## src/rtl/alu_share_ctrl_pkg.sv

```systemverilog
// Shared definitions for the ALU sharing controller: operation codes,
// FSM encoding, debug view and the supported-operation filter.
package alu_share_ctrl_pkg;

    localparam logic [5:0] FUNCT_ADDU = 6'b001001;
    localparam logic [5:0] FUNCT_SUBU = 6'b001010;
    localparam logic [5:0] FUNCT_NOR  = 6'b010011;
    localparam logic [5:0] FUNCT_SLTU = 6'b101010;

    typedef enum logic [1:0] {
        IDLE = 2'd0,
        EXEC = 2'd1,
        RESP = 2'd2
    } state_t;

    // Internal view exported for observation: FSM state, arbitration
    // pointer and the latched operation that is being (or was last) executed.
    typedef struct packed {
        state_t     state;
        logic       ptr;
        logic       id;
        logic [4:0] shamt;
        logic [5:0] funct;
    } dbg_t;

    function automatic logic funct_supported(input logic [5:0] funct);
        case (funct)
            FUNCT_ADDU, FUNCT_SUBU, FUNCT_NOR, FUNCT_SLTU: return 1'b1;
            default:                                       return 1'b0;
        endcase
    endfunction

endpackage

```

## src/rtl/alu_share_ctrl_if.sv

```systemverilog
// Request/response bundle between the two requesters, the response
// consumer and the ALU sharing controller.
//
// Handshake: a transfer happens on a rising edge where valid && ready are
// both high. valid must not depend on ready. req_ready is a combinational
// one-hot grant that may rise in the same cycle as req_valid. rsp_valid
// stays high, with rsp_* stable, until the edge where rsp_ready is seen.
interface alu_share_ctrl_if #(
    parameter int DATA_W = 32
);
    logic [1:0]        req_valid;
    logic [1:0]        req_ready;
    logic [DATA_W-1:0] req0_src1;
    logic [DATA_W-1:0] req0_src2;
    logic [4:0]        req0_shamt;
    logic [5:0]        req0_funct;
    logic [DATA_W-1:0] req1_src1;
    logic [DATA_W-1:0] req1_src2;
    logic [4:0]        req1_shamt;
    logic [5:0]        req1_funct;
    logic              rsp_valid;
    logic              rsp_ready;
    logic              rsp_id;
    logic [DATA_W-1:0] rsp_result;
    logic              rsp_zero;
    logic              rsp_err;
    logic              busy;

    modport master (
        output req_valid, req0_src1, req0_src2, req0_shamt, req0_funct,
               req1_src1, req1_src2, req1_shamt, req1_funct, rsp_ready,
        input  req_ready, rsp_valid, rsp_id, rsp_result, rsp_zero, rsp_err, busy
    );

    modport slave (
        input  req_valid, req0_src1, req0_src2, req0_shamt, req0_funct,
               req1_src1, req1_src2, req1_shamt, req1_funct, rsp_ready,
        output req_ready, rsp_valid, rsp_id, rsp_result, rsp_zero, rsp_err, busy
    );

endinterface

```

## src/rtl/alu_share_ctrl_alu.sv

```systemverilog
// Single-cycle ALU shared by both requesters. Purely combinational;
// unknown operation codes yield zero.
module alu_share_ctrl_alu
    import alu_share_ctrl_pkg::*;
#(
    parameter int DATA_W = 32
) (
    input  logic [DATA_W-1:0] src1,
    input  logic [DATA_W-1:0] src2,
    input  logic [5:0]        funct,
    output logic [DATA_W-1:0] result
);

    // Operation select; add/subtract wrap modulo 2^DATA_W.
    always_comb begin
        result = '0;
        case (funct)
            FUNCT_ADDU: result = src1 + src2;
            FUNCT_SUBU: result = src1 - src2;
            FUNCT_NOR:  result = ~(src1 | src2);
            FUNCT_SLTU: result = {{(DATA_W-1){1'b0}}, (src1 < src2)};
            default:    result = '0;
        endcase
    end

endmodule

```

## src/rtl/alu_share_ctrl.sv

```systemverilog
// Time-shares one ALU between two requesters: round-robin accept,
// one execute cycle, then a held response with valid/ready backpressure.
module alu_share_ctrl
    import alu_share_ctrl_pkg::*;
#(
    parameter int DATA_W  = 32,
    parameter int RR_INIT = 0
) (
    input  logic                    clk,
    input  logic                    rst,
    alu_share_ctrl_if.slave         bus,
    output dbg_t                    dbg
);

    state_t            state_q, state_d;
    logic              ptr_q;
    logic              id_q;
    logic [DATA_W-1:0] src1_q, src2_q;
    logic [4:0]        shamt_q;
    logic [5:0]        funct_q;
    logic              rsp_id_q, rsp_zero_q, rsp_err_q;
    logic [DATA_W-1:0] rsp_result_q;
    logic [DATA_W-1:0] alu_result;
    logic [1:0]        grant;
    logic              accept;

    alu_share_ctrl_alu #(.DATA_W(DATA_W)) u_alu (
        .src1   (src1_q),
        .src2   (src2_q),
        .funct  (funct_q),
        .result (alu_result)
    );

    // Round-robin grant, only offered while idle and out of reset.
    always_comb begin
        grant = 2'b00;
        if (state_q == IDLE && !rst) begin
            if (bus.req_valid == 2'b11) grant = ptr_q ? 2'b10 : 2'b01;
            else                        grant = bus.req_valid;
        end
    end

    assign accept = |(bus.req_valid & grant);

    // Next-state logic.
    always_comb begin
        state_d = state_q;
        case (state_q)
            IDLE:    if (accept) state_d = EXEC;
            EXEC:    state_d = RESP;
            RESP:    if (bus.rsp_ready) state_d = IDLE;
            default: state_d = IDLE;
        endcase
    end

    // State register and priority pointer; pointer moves past the served requester.
    always_ff @(posedge clk or posedge rst) begin
        if (rst) begin
            state_q <= IDLE;
            ptr_q   <= 1'(RR_INIT);
        end else begin
            state_q <= state_d;
            if (state_q == RESP && bus.rsp_ready) ptr_q <= ~rsp_id_q;
        end
    end

    // Operand latch on the accept edge from the granted requester.
    always_ff @(posedge clk or posedge rst) begin
        if (rst) begin
            src1_q  <= '0;
            src2_q  <= '0;
            shamt_q <= '0;
            funct_q <= '0;
            id_q    <= 1'b0;
        end else if (accept) begin
            id_q    <= grant[1];
            src1_q  <= grant[1] ? bus.req1_src1  : bus.req0_src1;
            src2_q  <= grant[1] ? bus.req1_src2  : bus.req0_src2;
            shamt_q <= grant[1] ? bus.req1_shamt : bus.req0_shamt;
            funct_q <= grant[1] ? bus.req1_funct : bus.req0_funct;
        end
    end

    // Response capture at the end of EXEC; unsupported codes never use the ALU output.
    always_ff @(posedge clk or posedge rst) begin
        if (rst) begin
            rsp_id_q     <= 1'b0;
            rsp_result_q <= '0;
            rsp_zero_q   <= 1'b1;
            rsp_err_q    <= 1'b0;
        end else if (state_q == EXEC) begin
            rsp_id_q <= id_q;
            if (funct_supported(funct_q)) begin
                rsp_result_q <= alu_result;
                rsp_zero_q   <= (alu_result == '0);
                rsp_err_q    <= 1'b0;
            end else begin
                rsp_result_q <= '0;
                rsp_zero_q   <= 1'b1;
                rsp_err_q    <= 1'b1;
            end
        end
    end

    // Outputs decoded from state.
    always_comb begin
        bus.req_ready = grant;
        bus.rsp_valid = (state_q == RESP);
        bus.busy      = (state_q != IDLE);
    end

    assign bus.rsp_id     = rsp_id_q;
    assign bus.rsp_result = rsp_result_q;
    assign bus.rsp_zero   = rsp_zero_q;
    assign bus.rsp_err    = rsp_err_q;

    assign dbg = '{state: state_q, ptr: ptr_q, id: id_q, shamt: shamt_q, funct: funct_q};

endmodule
```

## src/flat_wrapper.sv

```systemverilog
// flat-port wrapper written by rule: the top's interface ports become plain ports
module alu_share_ctrl_flat import alu_share_ctrl_pkg::*;
#(
    parameter int DATA_W  = 32,
    parameter int RR_INIT = 0
)
  (clk, rst, dbg, bus_req_valid, bus_req0_src1, bus_req0_src2, bus_req0_shamt, bus_req0_funct, bus_req1_src1, bus_req1_src2, bus_req1_shamt, bus_req1_funct, bus_rsp_ready, bus_req_ready, bus_rsp_valid, bus_rsp_id, bus_rsp_result, bus_rsp_zero, bus_rsp_err, bus_busy);
  alu_share_ctrl_if #(.DATA_W(DATA_W)) bus_i ();
  input  logic clk;
  input  logic rst;
  output dbg_t dbg;
  input wire logic [$bits(bus_i.req_valid)-1:0] bus_req_valid;
  input wire logic [$bits(bus_i.req0_src1)-1:0] bus_req0_src1;
  input wire logic [$bits(bus_i.req0_src2)-1:0] bus_req0_src2;
  input wire logic [$bits(bus_i.req0_shamt)-1:0] bus_req0_shamt;
  input wire logic [$bits(bus_i.req0_funct)-1:0] bus_req0_funct;
  input wire logic [$bits(bus_i.req1_src1)-1:0] bus_req1_src1;
  input wire logic [$bits(bus_i.req1_src2)-1:0] bus_req1_src2;
  input wire logic [$bits(bus_i.req1_shamt)-1:0] bus_req1_shamt;
  input wire logic [$bits(bus_i.req1_funct)-1:0] bus_req1_funct;
  input wire logic [$bits(bus_i.rsp_ready)-1:0] bus_rsp_ready;
  output wire logic [$bits(bus_i.req_ready)-1:0] bus_req_ready;
  output wire logic [$bits(bus_i.rsp_valid)-1:0] bus_rsp_valid;
  output wire logic [$bits(bus_i.rsp_id)-1:0] bus_rsp_id;
  output wire logic [$bits(bus_i.rsp_result)-1:0] bus_rsp_result;
  output wire logic [$bits(bus_i.rsp_zero)-1:0] bus_rsp_zero;
  output wire logic [$bits(bus_i.rsp_err)-1:0] bus_rsp_err;
  output wire logic [$bits(bus_i.busy)-1:0] bus_busy;
  assign bus_i.req_valid = bus_req_valid;
  assign bus_i.req0_src1 = bus_req0_src1;
  assign bus_i.req0_src2 = bus_req0_src2;
  assign bus_i.req0_shamt = bus_req0_shamt;
  assign bus_i.req0_funct = bus_req0_funct;
  assign bus_i.req1_src1 = bus_req1_src1;
  assign bus_i.req1_src2 = bus_req1_src2;
  assign bus_i.req1_shamt = bus_req1_shamt;
  assign bus_i.req1_funct = bus_req1_funct;
  assign bus_i.rsp_ready = bus_rsp_ready;
  assign bus_req_ready = bus_i.req_ready;
  assign bus_rsp_valid = bus_i.rsp_valid;
  assign bus_rsp_id = bus_i.rsp_id;
  assign bus_rsp_result = bus_i.rsp_result;
  assign bus_rsp_zero = bus_i.rsp_zero;
  assign bus_rsp_err = bus_i.rsp_err;
  assign bus_busy = bus_i.busy;
  alu_share_ctrl #(.DATA_W(DATA_W), .RR_INIT(RR_INIT)) u_core (.clk(clk), .rst(rst), .bus(bus_i), .dbg(dbg));
endmodule
```

## config.mk

```make
export PLATFORM = ihp-sg13g2
export DESIGN_NAME = alu_share_ctrl_flat
export DESIGN_NICKNAME = d
export VERILOG_FILES = /design/src/rtl/alu_share_ctrl_pkg.sv /design/src/rtl/alu_share_ctrl_if.sv /design/src/rtl/alu_share_ctrl_alu.sv /design/src/rtl/alu_share_ctrl.sv /design/src/flat_wrapper.sv
export SDC_FILE = /design/constraint.sdc
export NUM_CORES = 1
export LEC_CHECK = 0
export BUFFER_PORTS_ARGS = -buffer_cell sg13g2_buf_2
export CAP_MARGIN = 30
export CORE_AREA = 18 18 280 179
export DETAILED_ROUTE_END_ITERATION = 12
export DIE_AREA = 0 0 298 197
export SLEW_MARGIN = 15
export SYNTH_ARGS = -nofsm -noshare
export SYNTH_HDL_FRONTEND = slang
export SYNTH_SLANG_ARGS = --single-unit
```

## constraint.sdc

```tcl
create_clock -name clk -period 2.6 [get_ports clk]
set_clock_uncertainty 0.15 [all_clocks]
set_input_delay 0.39 -clock clk [delete_from_list [all_inputs] [get_ports clk]]
set_output_delay 0.39 -clock clk [all_outputs]
set_load 0.05 [all_outputs]
```

; ---- Word-level counts from Yosys, hierarchy flattened
; Cells that the tools add are included.
[totals]
memories = 0
output_inout_bits = 54
mem_bits_ro = 0
register_bits = 114
latchBits = 0
word_cells = 52
mem_bits_rw = 0
in_bits = 155
[classes]
n_eq_ne = 9
n_div = 0
shift = 0
multipliers = 0
bitwise = 4
n_addsub = 2
n_reduce_logical = 9
n_lt_le_gt_ge = 1
muxes = 16
[op_table]
columns = cell, n
row1 = 32-bit case mux with 4 select lines, 1
row2 = 32-bit two-way mux, 3
row3 = 32-bit adder, 1
row4 = 32-bit zero test, 1
row5 = 32-bit less-than comparator, 1
row6 = 32-bit inverter, 1
row7 = 32-bit bitwise OR, 1
row8 = 32-bit subtractor, 1
row9 = "6-bit by 4-bit equality test with 1-bit output, second input constant", 2
row10 = 2-bit two-way mux, 5
row11 = "6-bit by 5-bit equality test with 1-bit output, second input constant", 1
row12 = "6-bit equality test, second input constant", 1
row13 = 6-bit two-way mux, 1
row14 = 2-bit case mux with 3 select lines, 1
row15 = 5-bit two-way mux, 1
row16 = "2-bit equality test, second input constant", 2
row17 = 1-bit two-way mux, 4
row18 = 4-bit OR reduction, 1
row19 = 2-bit bitwise AND, 1
row20 = "2-bit by 1-bit equality test with 1-bit output, second input constant", 1
row21 = 1-bit logical AND, 2
row22 = 2-bit zero test, 1
row23 = "2-bit by 1-bit != test with 1-bit output, second input constant", 1
row24 = "2-bit != test, second input constant", 1
row25 = other kinds (5), 5

; ---- Longest topological paths before layout
; Gate-level depths: netlist of run 1.
[depth]
depth_word = 7
ltp_mapped = 21

; ---- Hierarchy
; Synthesis of run 1 repeated with hierarchy kept, for this count alone.
[hier_totals]
hier_cells = 1142
hier_area_um2 = 16827.4
[modules_own_cells]
columns = module, seq_area_each_um2, cells_per_inst, instances, area_per_inst_um2
row1 = alu_share_ctrl, 5584.7, 431, 1, 9779.6
row2 = alu_share_ctrl_alu, 0.0, 711, 1, 7047.7

; ---- Worst setup path after synthesis of run 1
; No wires, ideal clock.
[synth_path]
path_kind = register to register
start = register u_core.src2_q[1]
end = register u_core.rsp_zero_q (netlist: u_core.bus.rsp_zero)
arrival_ns = 2.529
setup_slack_ns = -0.197
stages_incl_launch_ff = 19
setup_time_ns = 0.117
cell_sequence = dfrbpq_1 -> buf_8 -> a22oi_1 -> o21ai_1 -> a21o_1 -> a221oi_1 -> a21o_1 -> buf_8 -> nand2_2 -> xor2_1 -> a221oi_1 -> and4_1 -> and4_1 -> nand4_1 -> or4_1 -> or4_1 -> nor4_2 -> nand4_1 -> and2_1
[synth_between]
elab_chain_len = 5
[synth_lines]
columns = item, line_no
row1 = "start, declared", alu_share_ctrl.sv:18  ; logic [DATA_W-1:0] src1_q, src2_q;
row2 = "start signal, assigned", alu_share_ctrl.sv:78  ; src2_q <= grant[1] ? bus.req1_src2 : bus.req0_src2;
row3 = branches (longest 2 deep; another with 32-bit subtractor), --
row4 = 32-bit case mux with 4 select lines *, alu_share_ctrl_alu.sv:17  ; case (funct)
row5 = 32-bit zero test *, alu_share_ctrl.sv:95  ; rsp_zero_q <= (alu_result == '0);
row6 = 1-bit two-way mux *, alu_share_ctrl.sv:93  ; if (funct_supported(funct_q)) begin
row7 = "end signal, assigned", alu_share_ctrl.sv:95
row8 = "end, declared", alu_share_ctrl.sv:21  ; logic rsp_id_q, rsp_zero_q, rsp_err_q;
; Mark *: on every way between the ends.
; A chain may end at the register's enable or synchronous reset.

; ---- Worst setup path after layout of run 1
; Same ends and word-level chain as after synthesis.

==> impl_metrics.env, run 1 <==
export IMPL_cts_buffers=49
export IMPL_arrival_ps=3170
export IMPL_diodes=0
export IMPL_start_util=0.392
export IMPL_combPwrFrac=0.546
export IMPL_period_needed_ps=3060
export IMPL_grt_max_degree=17
export IMPL_grt_pass1_wl_um=73400
export IMPL_yosysSeqAreaShare=0.343
export IMPL_drive_gt1_frac=0.199
export IMPL_rows=42
export IMPL_synthFlopType="dfrbpq_1"
export IMPL_final_cell_area_um2=22000
export IMPL_dr_pass1_iters=5
export IMPL_cts_sinks=114
export IMPL_post_drt_wl_per_cell_um=27.0
export IMPL_holdWs_ps=58.2
export IMPL_p_sw_w=0.00587
export IMPL_status="finished with violations"
export IMPL_hold_depth=3
export IMPL_peakVddDrop_mv=11.7
export IMPL_io_buffers=208
export IMPL_cts_tree="built"
export IMPL_maxCapViolCount=0
export IMPL_min_from="bus_req1_shamt[3]"
export IMPL_fp_dieW_um=298
export IMPL_fmax_ghz=0.327
export IMPL_intPower_w=0.00855
export IMPL_worstReg2RegStart="u_core.src2_q[1]"
export IMPL_taps=0
export IMPL_cts_root_buf="buf_8"
export IMPL_hold_class="input port to register"
export IMPL_placed_area_um2=20000
export IMPL_die_area_um2=58700
export IMPL_h_tree_depth=5
export IMPL_wl_um=48200
export IMPL_synth_fp_nets=1381
export IMPL_overflow=0
export IMPL_tightest_slew_ps=335
export IMPL_power_frac_seq=0.273
export IMPL_fp_coreArea_um2=41500
export IMPL_drv_fanout=1
export IMPL_ys_warn_count=1
export IMPL_timing_slew_headroom=0.866
export IMPL_syn_area_um2=16300
export IMPL_critical_path_class="register to register"
export IMPL_netlist_instances=1226
export IMPL_nets=1929
export IMPL_drt_iter0_drc=628
export IMPL_cp_max_fo=6
export IMPL_switching_share=0.407
export IMPL_cts_buffer_depth=3
export IMPL_r2r_end="u_core.bus.rsp_zero"
export IMPL_place_ws_ps=-477
export IMPL_drv_slew=0
export IMPL_synth_avg_cell_area_um2=13.3
export IMPL_grt_total_usage=0.106
export IMPL_grt_pass1_vias=11100
export IMPL_clock_power_share=0.182
export IMPL_p_leak_nw=1350
export IMPL_via_count=10700
export IMPL_power_per_cell_area_nw_per_um2=657
export IMPL_postRouteAntennaNets=0
export IMPL_crit_required_ps=2710
export IMPL_routed_via_density=6.01
export IMPL_dp_hpwl_um=39300
export IMPL_fin_ws_ps=-462
export IMPL_synth_seq_cells=114
export IMPL_min_period_over_period=1.18
export IMPL_ff2ff_setup_slack_ps=-460
export IMPL_hold_end="u_core.shamt_q[3]"
export IMPL_area_growth_synth_to_final_pct=34.7
export IMPL_chipHeight_um=197
export IMPL_startpoint_type="register"
export IMPL_worstRegToRegCells=19
export IMPL_clk_pin_slew_ps=20
export IMPL_setup_viol=7
export IMPL_insertion_delay_ps=380
export IMPL_antenna_found_initial=0
export IMPL_finalHoldViolations=0
export IMPL_rsz0062_at_grt="true"
export IMPL_fin_util=0.529
export IMPL_drcViolationCount=0
export IMPL_yosysUniqueCellTypes=35
export IMPL_io_pins=209
export IMPL_violations="max-fanout violations, negative setup slack"
export IMPL_gp_congestion=0.597
export IMPL_endpoint_kind="register"
==> cell type report <==
| type | count | area, um^2 |
|---|---|---|
| clock buffer | 49 | 1500 |
| clock inverter | 14 | 76.2 |
| fill | 2482 | 19600 |
| inverter | 87 | 475 |
| multi-input combinational | 908 | 9300 |
| sequential | 114 | 5600 |
| timing repair buffer | 614 | 5000 |
==> cell families after synthesis <==
group                     share of synthesized area
AOI/OAI and AO/OA                             0.248
xor gates and xnor gates                     0.0579
buffers and inverters                        0.0936
DFF                                           0.343
muxes                                        0.0156
and+or+nand+nor                               0.242
==> cell usage after synthesis, types with 5 or more instances <==
cell type	number	area, um^2
a21o_1	21	267
a21oi_1	67	608
a221oi_1	40	581
a22oi_1	97	1050
and2_1	21	191
and3_1	16	203
and4_1	5	72.6
buf_1	86	624
buf_2	14	127
buf_4	11	160
buf_8	6	142
dfrbpq_1	114	5580
inv_1	87	474
mux2_1	14	254
nand2_1	109	791
nand2b_1	31	281
nand3_1	22	200
nand3b_1	9	114
nand4_1	15	163
nor2_1	88	639
nor2b_1	27	245
nor3_1	41	372
nor4_1	15	163
nor4_2	7	152
o21ai_1	165	1500
or2_1	10	90.7
or3_1	5	63.5
or4_1	8	116
xnor2_1	44	639
xor2_1	21	305
==> metal layers <==
layer   track usage  wire, um
Metal2        0.229     22300
Metal3        0.196     24400
Metal4      0.00302      1540
Metal5            0         9
==> state kept, by name, indices dropped and copies added, names as in the netlist, 2 cells and up <==
| signal | flops |
|---|---|
| u_core.bus.rsp_result | 32 |
| u_core.src1_q | 32 |
| u_core.src2_q | 32 |
| u_core.funct_q | 6 |
| u_core.shamt_q | 5 |
| u_core.state_q | 2 |
==> worst max-delay path by stage <==
stage | cells past startpoint | slack (ps) | end | from
6_report | 19 | -460 | u_core.bus.rsp_zero | u_core.src2_q[1]
5_1_grt | 19 | -630 | u_core.bus.rsp_zero | u_core.src2_q[1]
4_1_cts | 18 | -380 | u_core.bus.rsp_zero | u_core.src2_q[1]
3_5_place_dp | 18 | -480 | u_core.bus.rsp_zero | u_core.src2_q[1]
3_3_place_gp | 18 | -420 | u_core.bus.rsp_zero | u_core.src1_q[1]
2_1_floorplan | 18 | -200 | u_core.bus.rsp_zero | u_core.src1_q[1]
==> critical path, stage by stage (launching register included) <==
cell and delay (ps):
dfrbpq_2 200, a22oi_1 90, o21ai_1 220, buf_2 140
and4_1 150, a221oi_1 40, buf_2 120, a21o_1 160
a22oi_1 160, buf_1 110, o21ai_1 80, xor2_1 120
a221oi_1 230, and3_1 170, nand3b_1 100, or4_1 220
or4_1 190, nor4_2 90, nand4_1 100, and2_1 100
==> stage by stage <==
stage               TNS (ps)  power [W]  std cells
floorplan               -198    0.00882       1226
global placement       -1430     0.0112       1701
detailed placement     -1830     0.0113       1701
CTS                    -1330     0.0142       1781
global route           -3020     0.0153       1786
finish                 -1750     0.0144       1786
==> cells in the final DEF, fill, tap and decap left out, types with 10 or more instances in the layout <==
master	instances
a21o_1	19
a21oi_1	62
a221oi_1	40
a22oi_1	97
and2_1	21
and3_1	16
buf_1	347
buf_16	16
buf_2	259
buf_8	35
dfrbpq_1	108
inv_1	100
mux2_1	14
nand2_1	109
nand2b_1	31
nand3_1	22
nand4_1	15
nor2_1	86
nor2b_1	27
nor3_1	36
nor4_1	12
nor4_2	10
o21ai_1	165
or2_1	10
xnor2_1	44
xor2_1	21
==> what timing repair did <==
action / CTS / global route
setup buffers: 20 / 12
endpoints found under the setup margin: 9 / 9
hold buffers: 1 / 0
hold endpoints to repair: 1 / 0
gates resized for setup: 27 / 10
pin swaps: 37 / 28
==> power by group through the flow <==
stage,sequential [W],combinational (W),clock (W)
2_1_floorplan,0.00409,0.00473,0
3_3_place_gp,0.00390,0.00726,0
3_5_place_dp,0.00392,0.00742,0
4_1_cts,0.00392,0.00764,0.00263
5_1_grt,0.00400,0.00855,0.00272
6_report,0.00393,0.00786,0.00262
Note: power is estimated with default switching activity, not from simulation.
==> run 2: changes to the inputs <==
clock period = 3.6 ns   (was 2.6 ns; I/O delays follow)
==> run 2 against run 1 <==
The flow finishes with violations (max-fanout violations). Sequential power is 26% lower. Critical path depth is 2 lower. Flip-flop and latch count stayed put. Cell area is 11% lower. Setup slack better by 760 ps. Core utilization is 5.8 points lower. Die area stayed put. Global-route usage is 0.91 points lower. Sequential share of layout area is 3.1 points higher. Largest cell class unchanged. Highest routed layer unchanged.
==> impl_metrics.env, run 2 (synthesized netlist as in run 1, its figures left out) <==
export IMPL_min_period_over_period=0.918
export IMPL_io_pins=209
export IMPL_hold_depth=2
export IMPL_drt_iter0_drc=434
export IMPL_dr_pass1_iters=4
export IMPL_die_area_um2=58700
export IMPL_place_inst=1424
export IMPL_worstRegToRegCells=17
export IMPL_maxCapViolCount=0
export IMPL_violations="max-fanout violations"
export IMPL_nets=1637
export IMPL_tightest_slew_ps=518
export IMPL_startpoint_type="register"
export IMPL_status="finished with violations"
export IMPL_fin_util=0.471
export IMPL_layout_cells_non_filler=1494
export IMPL_tns_ps=0
export IMPL_fmax_ghz=0.303
export IMPL_drcViolationCount=0
export IMPL_wl_um=44000
export IMPL_postRouteAntennaNets=0
export IMPL_fp_coreArea_um2=41500
export IMPL_io_buffers=208
export IMPL_insertion_delay_ps=370
export IMPL_dp_hpwl_um=36000
export IMPL_overflow=0
export IMPL_finalHoldViolations=0
export IMPL_cts_sinks=114
export IMPL_setup_viol=0
export IMPL_crit_path_cell_trace="buf_1 -> nor2_1 -> nor3_2 -> nor2_1 -> a221oi_1 -> nand3b_1 -> a22oi_1 -> o21ai_1 -> xor2_1 -> a221oi_1 -> and3_1 -> nand3b_1 -> or4_1 -> or4_1 -> nor4_2 -> nand4_1 -> and2_1"
export IMPL_rsz0062_at_grt="false"
export IMPL_max_stage_delay_ps=320
export IMPL_crit_required_ps=3700
export IMPL_taps=0
export IMPL_cts_buffers=49
export IMPL_rows=42
export IMPL_h_tree_depth=5
export IMPL_placed_area_um2=17900
export IMPL_crit_family="simple AND/OR/NAND/NOR gates"
export IMPL_drive_gt1_frac=0.188
export IMPL_gp_congestion=0.590
export IMPL_grt_max_degree=17
export IMPL_cpMaxStageDelayCell="a221oi_1"
export IMPL_cts_hold_buf=0
export IMPL_area_growth_synth_to_final_pct=20.0
export IMPL_wl_metal3_um=23100
export IMPL_hold_class="register to register"
export IMPL_timing_slew_headroom=0.794
export IMPL_antenna_found_initial=0
export IMPL_layout_commonest_cell="buf_2"
export IMPL_cts_tree="built"
export IMPL_via_count=9574
export IMPL_drv_slew=0
export IMPL_cts_buffer_depth=3
export IMPL_endpoint_kind="register"
export IMPL_grt_total_usage=0.0972
export IMPL_worst_path_buf_inv=1
export IMPL_start_util=0.392
export IMPL_final_cell_area_um2=19600
export IMPL_routed_via_density=6.41
export IMPL_p_leak_nw=1480
export IMPL_power_per_cell_area_nw_per_um2=481
export IMPL_peakVddDrop_mv=13.2
export IMPL_grt_pass1_vias=10100
export IMPL_cts_root_buf="buf_8"
export IMPL_wl_metal2_um=19600
export IMPL_clk_pin_slew_ps=30
export IMPL_drv_fanout=1
export IMPL_post_drt_wl_per_cell_um=29.5
export IMPL_grt_pass1_wl_um=67600
export IMPL_fin_ws_ps=296
export IMPL_cp_max_fo=7
export IMPL_worstSetupPathDepth=17
export IMPL_arrival_ps=3410
export IMPL_critical_path_class="register to register"
export IMPL_metal4_length_um=1210
export IMPL_fill_cells=2547
export IMPL_fp_dieW_um=298
export IMPL_chipHeight_um=197
export IMPL_layout_common_cells="213 x buf_2, 165 x o21ai_1, 114 x dfrbpq_1"
export IMPL_period_needed_ps=3300
export IMPL_diodes=0
export IMPL_place_ws_ps=187
[run 2: changes by cell type in the layout (fill, tap and decap cells not counted), sizes merged]
cell and change:
dlygate4sd3 -1, buf -291
[run 2: path summary, 6_finish.rpt]
path,end,from,slack [ps]
min reg2reg,u_core.bus.rsp_result[8],u_core.bus.rsp_result[8],130
min in group asynchronous,u_core.ptr_q,rst,460
max reg2reg,u_core.bus.rsp_zero,u_core.src2_q[16],300
max in group asynchronous,u_core.src1_q[18],rst,2030
min,u_core.bus.rsp_result[8],u_core.bus.rsp_result[8],130
max,u_core.bus.rsp_zero,u_core.src2_q[16],300
[run 2: where the power goes]
group	internal, W	total [W]	switching [W]
clock network	0.00133	0.00187	0.000543
registers	0.00249	0.00289	0.000403
logic	0.00172	0.00465	0.00293
total	0.00554	0.00941	0.00387
[run 2: worst register-to-register path, stage delays in order (launching register included)]
cell and delay [ps]:
dfrbpq_1 230, buf_1 170, nor2_1 160, nor3_2 170, nor2_1 70, a221oi_1 320
nand3b_1 150, a22oi_1 250, o21ai_1 180, xor2_1 130, a221oi_1 230, and3_1 180
nand3b_1 80, or4_1 180, or4_1 220, nor4_2 110, nand4_1 130, and2_1 90
[run 2: timing repair]
| item | 4_1_cts | 5_1_grt |
|---|---|---|
| resized for setup | 0 | 1 |
| setup endpoints to repair | 0 | 1 |
| endpoints found under the hold margin | 0 | 0 |
| setup buffers | 0 | 7 |
[run 2: area by class of cell]
class / instances / area, um^2 / area share
multi-input cells: 908 / 9190 / 0.470
flip-flops and latches: 114 / 5580 / 0.286
repair buffers: 322 / 2730 / 0.140
clock buffers: 49 / 1500 / 0.0769
inverters: 87 / 474 / 0.0242
clock inverters: 14 / 76.2 / 0.00390
[run 2: per-layer routing]
metal,part of all wire,GRT usage
Metal2,0.44,0.201
Metal3,0.53,0.188
Metal5,0.0016,0
Metal4,0.027,0
[run 2: through the flow]
step	total power, W	hold WS, ps
2_1_floorplan	0.00638	128
3_3_place_gp	0.00734	125
3_5_place_dp	0.00739	125
4_1_cts	0.00929	134
5_1_grt	0.00997	143
6_report	0.00941	134
==> run 3: changes to the inputs <==
ABC_AREA = 1   (was unset)
CORE_AREA = 18 18 259 166   (was 18 18 280 179)
DIE_AREA = 0 0 277 184   (was 0 0 298 197)
==> run 3 against run 2 <==
The run still ends with max-fanout violations unresolved. Synthesized cell count fell by 15%. Final cell count fell by 6.3%. Fmax fell by 7.2%. Sequential share of layout area rose by 2.8 points. Hold slack improved by 11 ps. Clock-buffer cell count did not move. Setup slack got worse by 260 ps. Die area fell by 13%. Cell area fell by 8.7%. Global-route usage fell by 0.36 points.
==> impl_metrics.env, run 3 <==
export IMPL_synth_most_common_cell="inv_1"
export IMPL_cts_buffers=49
export IMPL_power_frac_seq=0.341
export IMPL_finalHoldViolations=0
export IMPL_final_cell_area_um2=17900
export IMPL_p_leak_nw=1150
export IMPL_combPwrFrac=0.432
export IMPL_taps=0
export IMPL_ff2ff_setup_slack_ps=40
export IMPL_insertion_delay_ps=370
export IMPL_fp_coreArea_um2=34500
export IMPL_synthFlopType="dfrbpq_1"
export IMPL_io_buffers=208
export IMPL_rsz0062_at_grt="true"
export IMPL_start_util=0.400
export IMPL_grt_pass1_vias=8469
export IMPL_multi_input_area_um2=6980
export IMPL_drv_fanout=1
export IMPL_layout_common_cells="210 x buf_2, 158 x inv_1, 127 x buf_1"
export IMPL_yosysUniqueCellTypes=34
export IMPL_via_count=7948
export IMPL_synthMuxAreaShare=0.0302
export IMPL_netlist_instances=1044
export IMPL_fmax_ghz=0.281
export IMPL_cts_sinks=114
export IMPL_peakVddDrop_mv=11.8
export IMPL_cpMaxStageDelayCell="xor2_1"
export IMPL_timing_slew_headroom=0.864
export IMPL_fill_cells=2041
export IMPL_cts_tree="built"
export IMPL_grt_total_usage=0.0936
export IMPL_io_pins=209
export IMPL_routed_via_density=5.68
export IMPL_yosysTopAreaCell="dfrbpq_1"
export IMPL_metal4_length_um=757
export IMPL_diodes=0
export IMPL_cts_root_buf="buf_8"
export IMPL_area_growth_synth_to_final_pct=29.4
export IMPL_finalPower_w=0.00818
export IMPL_period_needed_ps=3560
export IMPL_wl_metal2_um=16500
export IMPL_cts_hold_buf=0
export IMPL_fp_dieW_um=277
export IMPL_chipHeight_um=184
export IMPL_post_drt_wl_per_cell_um=26.1
export IMPL_hold_class="register to register"
export IMPL_syn_area_um2=13800
export IMPL_regArea_um2=5590
export IMPL_switching_share=0.377
export IMPL_highest_layer="Metal5"
export IMPL_overflow=0
export IMPL_place_inst=1284
export IMPL_p_sw_w=0.00309
export IMPL_synth_common_cells="146 x inv_1, 123 x nand2_1, 114 x dfrbpq_1, 106 x o21ai_1, 99 x nor2_1"
export IMPL_dr_pass1_iters=4
export IMPL_placed_area_um2=15800
export IMPL_clock_power_share=0.227
export IMPL_setup_viol=0
export IMPL_drcViolationCount=0
export IMPL_grt_pass1_wl_um=55600
export IMPL_ys_warn_count=1
export IMPL_synth_avg_cell_area_um2=13.2
export IMPL_wl_um=36600
export IMPL_min_period_over_period=0.990
export IMPL_antenna_found_initial=0
export IMPL_cp_max_fo=4
export IMPL_drive_gt1_frac=0.266
export IMPL_fin_util=0.517
export IMPL_intPower_w=0.00509
export IMPL_worstRegToRegCells=33
export IMPL_yosysSeqAreaShare=0.405
export IMPL_tightest_slew_ps=341
export IMPL_synth_fp_nets=1199
export IMPL_startpoint_type="register"
export IMPL_critical_path_class="register to register"
export IMPL_synth_comb_area_leader="simple AND/OR/NAND/NOR gates"
export IMPL_clk_pin_slew_ps=20
export IMPL_violations="max-fanout violations"
export IMPL_yosys_area_share_simple=0.274
export IMPL_nets=1543
export IMPL_power_per_cell_area_nw_per_um2=458
export IMPL_yosys_area_top_type_share=0.405
export IMPL_status="finished with violations"
export IMPL_synth_compound_area_frac=0.188
export IMPL_maxCapViolCount=0
export IMPL_die_area_um2=51000
export IMPL_endpoint_kind="register"
export IMPL_synth_seq_cells=114
export IMPL_max_stage_delay_ps=220
export IMPL_synth_area_leaders="dfrbpq_1 40%, o21ai_1 7.0%, a22oi_1 6.9%, nand2_1 6.5%, inv_1 5.8%"
export IMPL_cpMostUsedCell="nand3_1"
export IMPL_gp_congestion=0.603
export IMPL_dp_hpwl_um=29500
export IMPL_drv_slew=0
export IMPL_synthXorXnorAreaFrac=0.0116
export IMPL_rows=38
export IMPL_drt_iter0_drc=347
export IMPL_postRouteAntennaNets=0
export IMPL_layout_cells_non_filler=1400
export IMPL_wl_metal3_um=19200
export IMPL_hold_depth=2
export IMPL_cts_buffer_depth=3
export IMPL_crit_required_ps=3700
export IMPL_layout_commonest_cell="buf_2"
export IMPL_arrival_ps=3660
export IMPL_grt_max_degree=17
export IMPL_h_tree_depth=5
## run 3: cell families after synthesis
kind of cell / Yosys count
flops: 114
simple gates: 435
buf+inv: 199
xor+xnor: 11
compound gates: 262
mux: 23
## run 3: final timing paths
check,start,endpoint
hold reg to reg,u_core.shamt_q[3],u_core.shamt_q[3]
min in group asynchronous,rst,u_core.bus.rsp_result[27]
hold / removal,u_core.shamt_q[3],u_core.shamt_q[3]
max in group asynchronous,rst,u_core.src1_q[21]
setup / recovery,u_core.src2_q[2],u_core.bus.rsp_zero
setup reg to reg,u_core.src2_q[2],u_core.bus.rsp_zero
## run 3: metrics by stage
step                      setup TNS, ps  hold WS (ps)  setup slack [ps]
after floorplan                       0           130               471
after global placement                0           138              16.0
after detailed placement           -119           140             -71.5
after CTS                             0           146              4.59
after global routing              -1050           135              -295
final                                 0           145              37.7
## run 3: worst max-delay path, delay by kind of cell, from the launching register on
family,cells,cell delay [ps]
xor gates and xnor gates,2,310
and+or+nand+nor,26,2200
DFF,1,200
AOI/OAI and AO/OA,5,620
## run 3: routing by layer
metal,vias to the layer above,GRT usage
Metal1,4278,-
Metal2,3526,0.194
Metal3,142,0.180
Metal4,2,0.000777
Metal5,-,0
## run 3: area by class of cell
class,count,share of cell area
Sequential cell,114,0.313
Clock buffer,49,0.0842
Clock inverter,14,0.00427
Timing Repair Buffer,337,0.158
Multi-Input combinational cell,731,0.391
Inverter,155,0.0488
## run 3: repair_timing
action / 4_1_cts / 5_1_grt
pin swaps: 7 / 16
gates resized for setup: 0 / 18
setup buffers: 13 / 40
setup endpoints to repair: 2 / 7
## run 3: power groups by stage
stage	combinational [W]	clock [W]	sequential (W)
final	0.00353	0.00186	0.00279
after global routing	0.00391	0.00195	0.00284
after CTS	0.00336	0.00188	0.00278
after detailed placement	0.00331	0	0.00279
after global placement	0.00326	0	0.00279
after floorplan	0.00220	0	0.00305
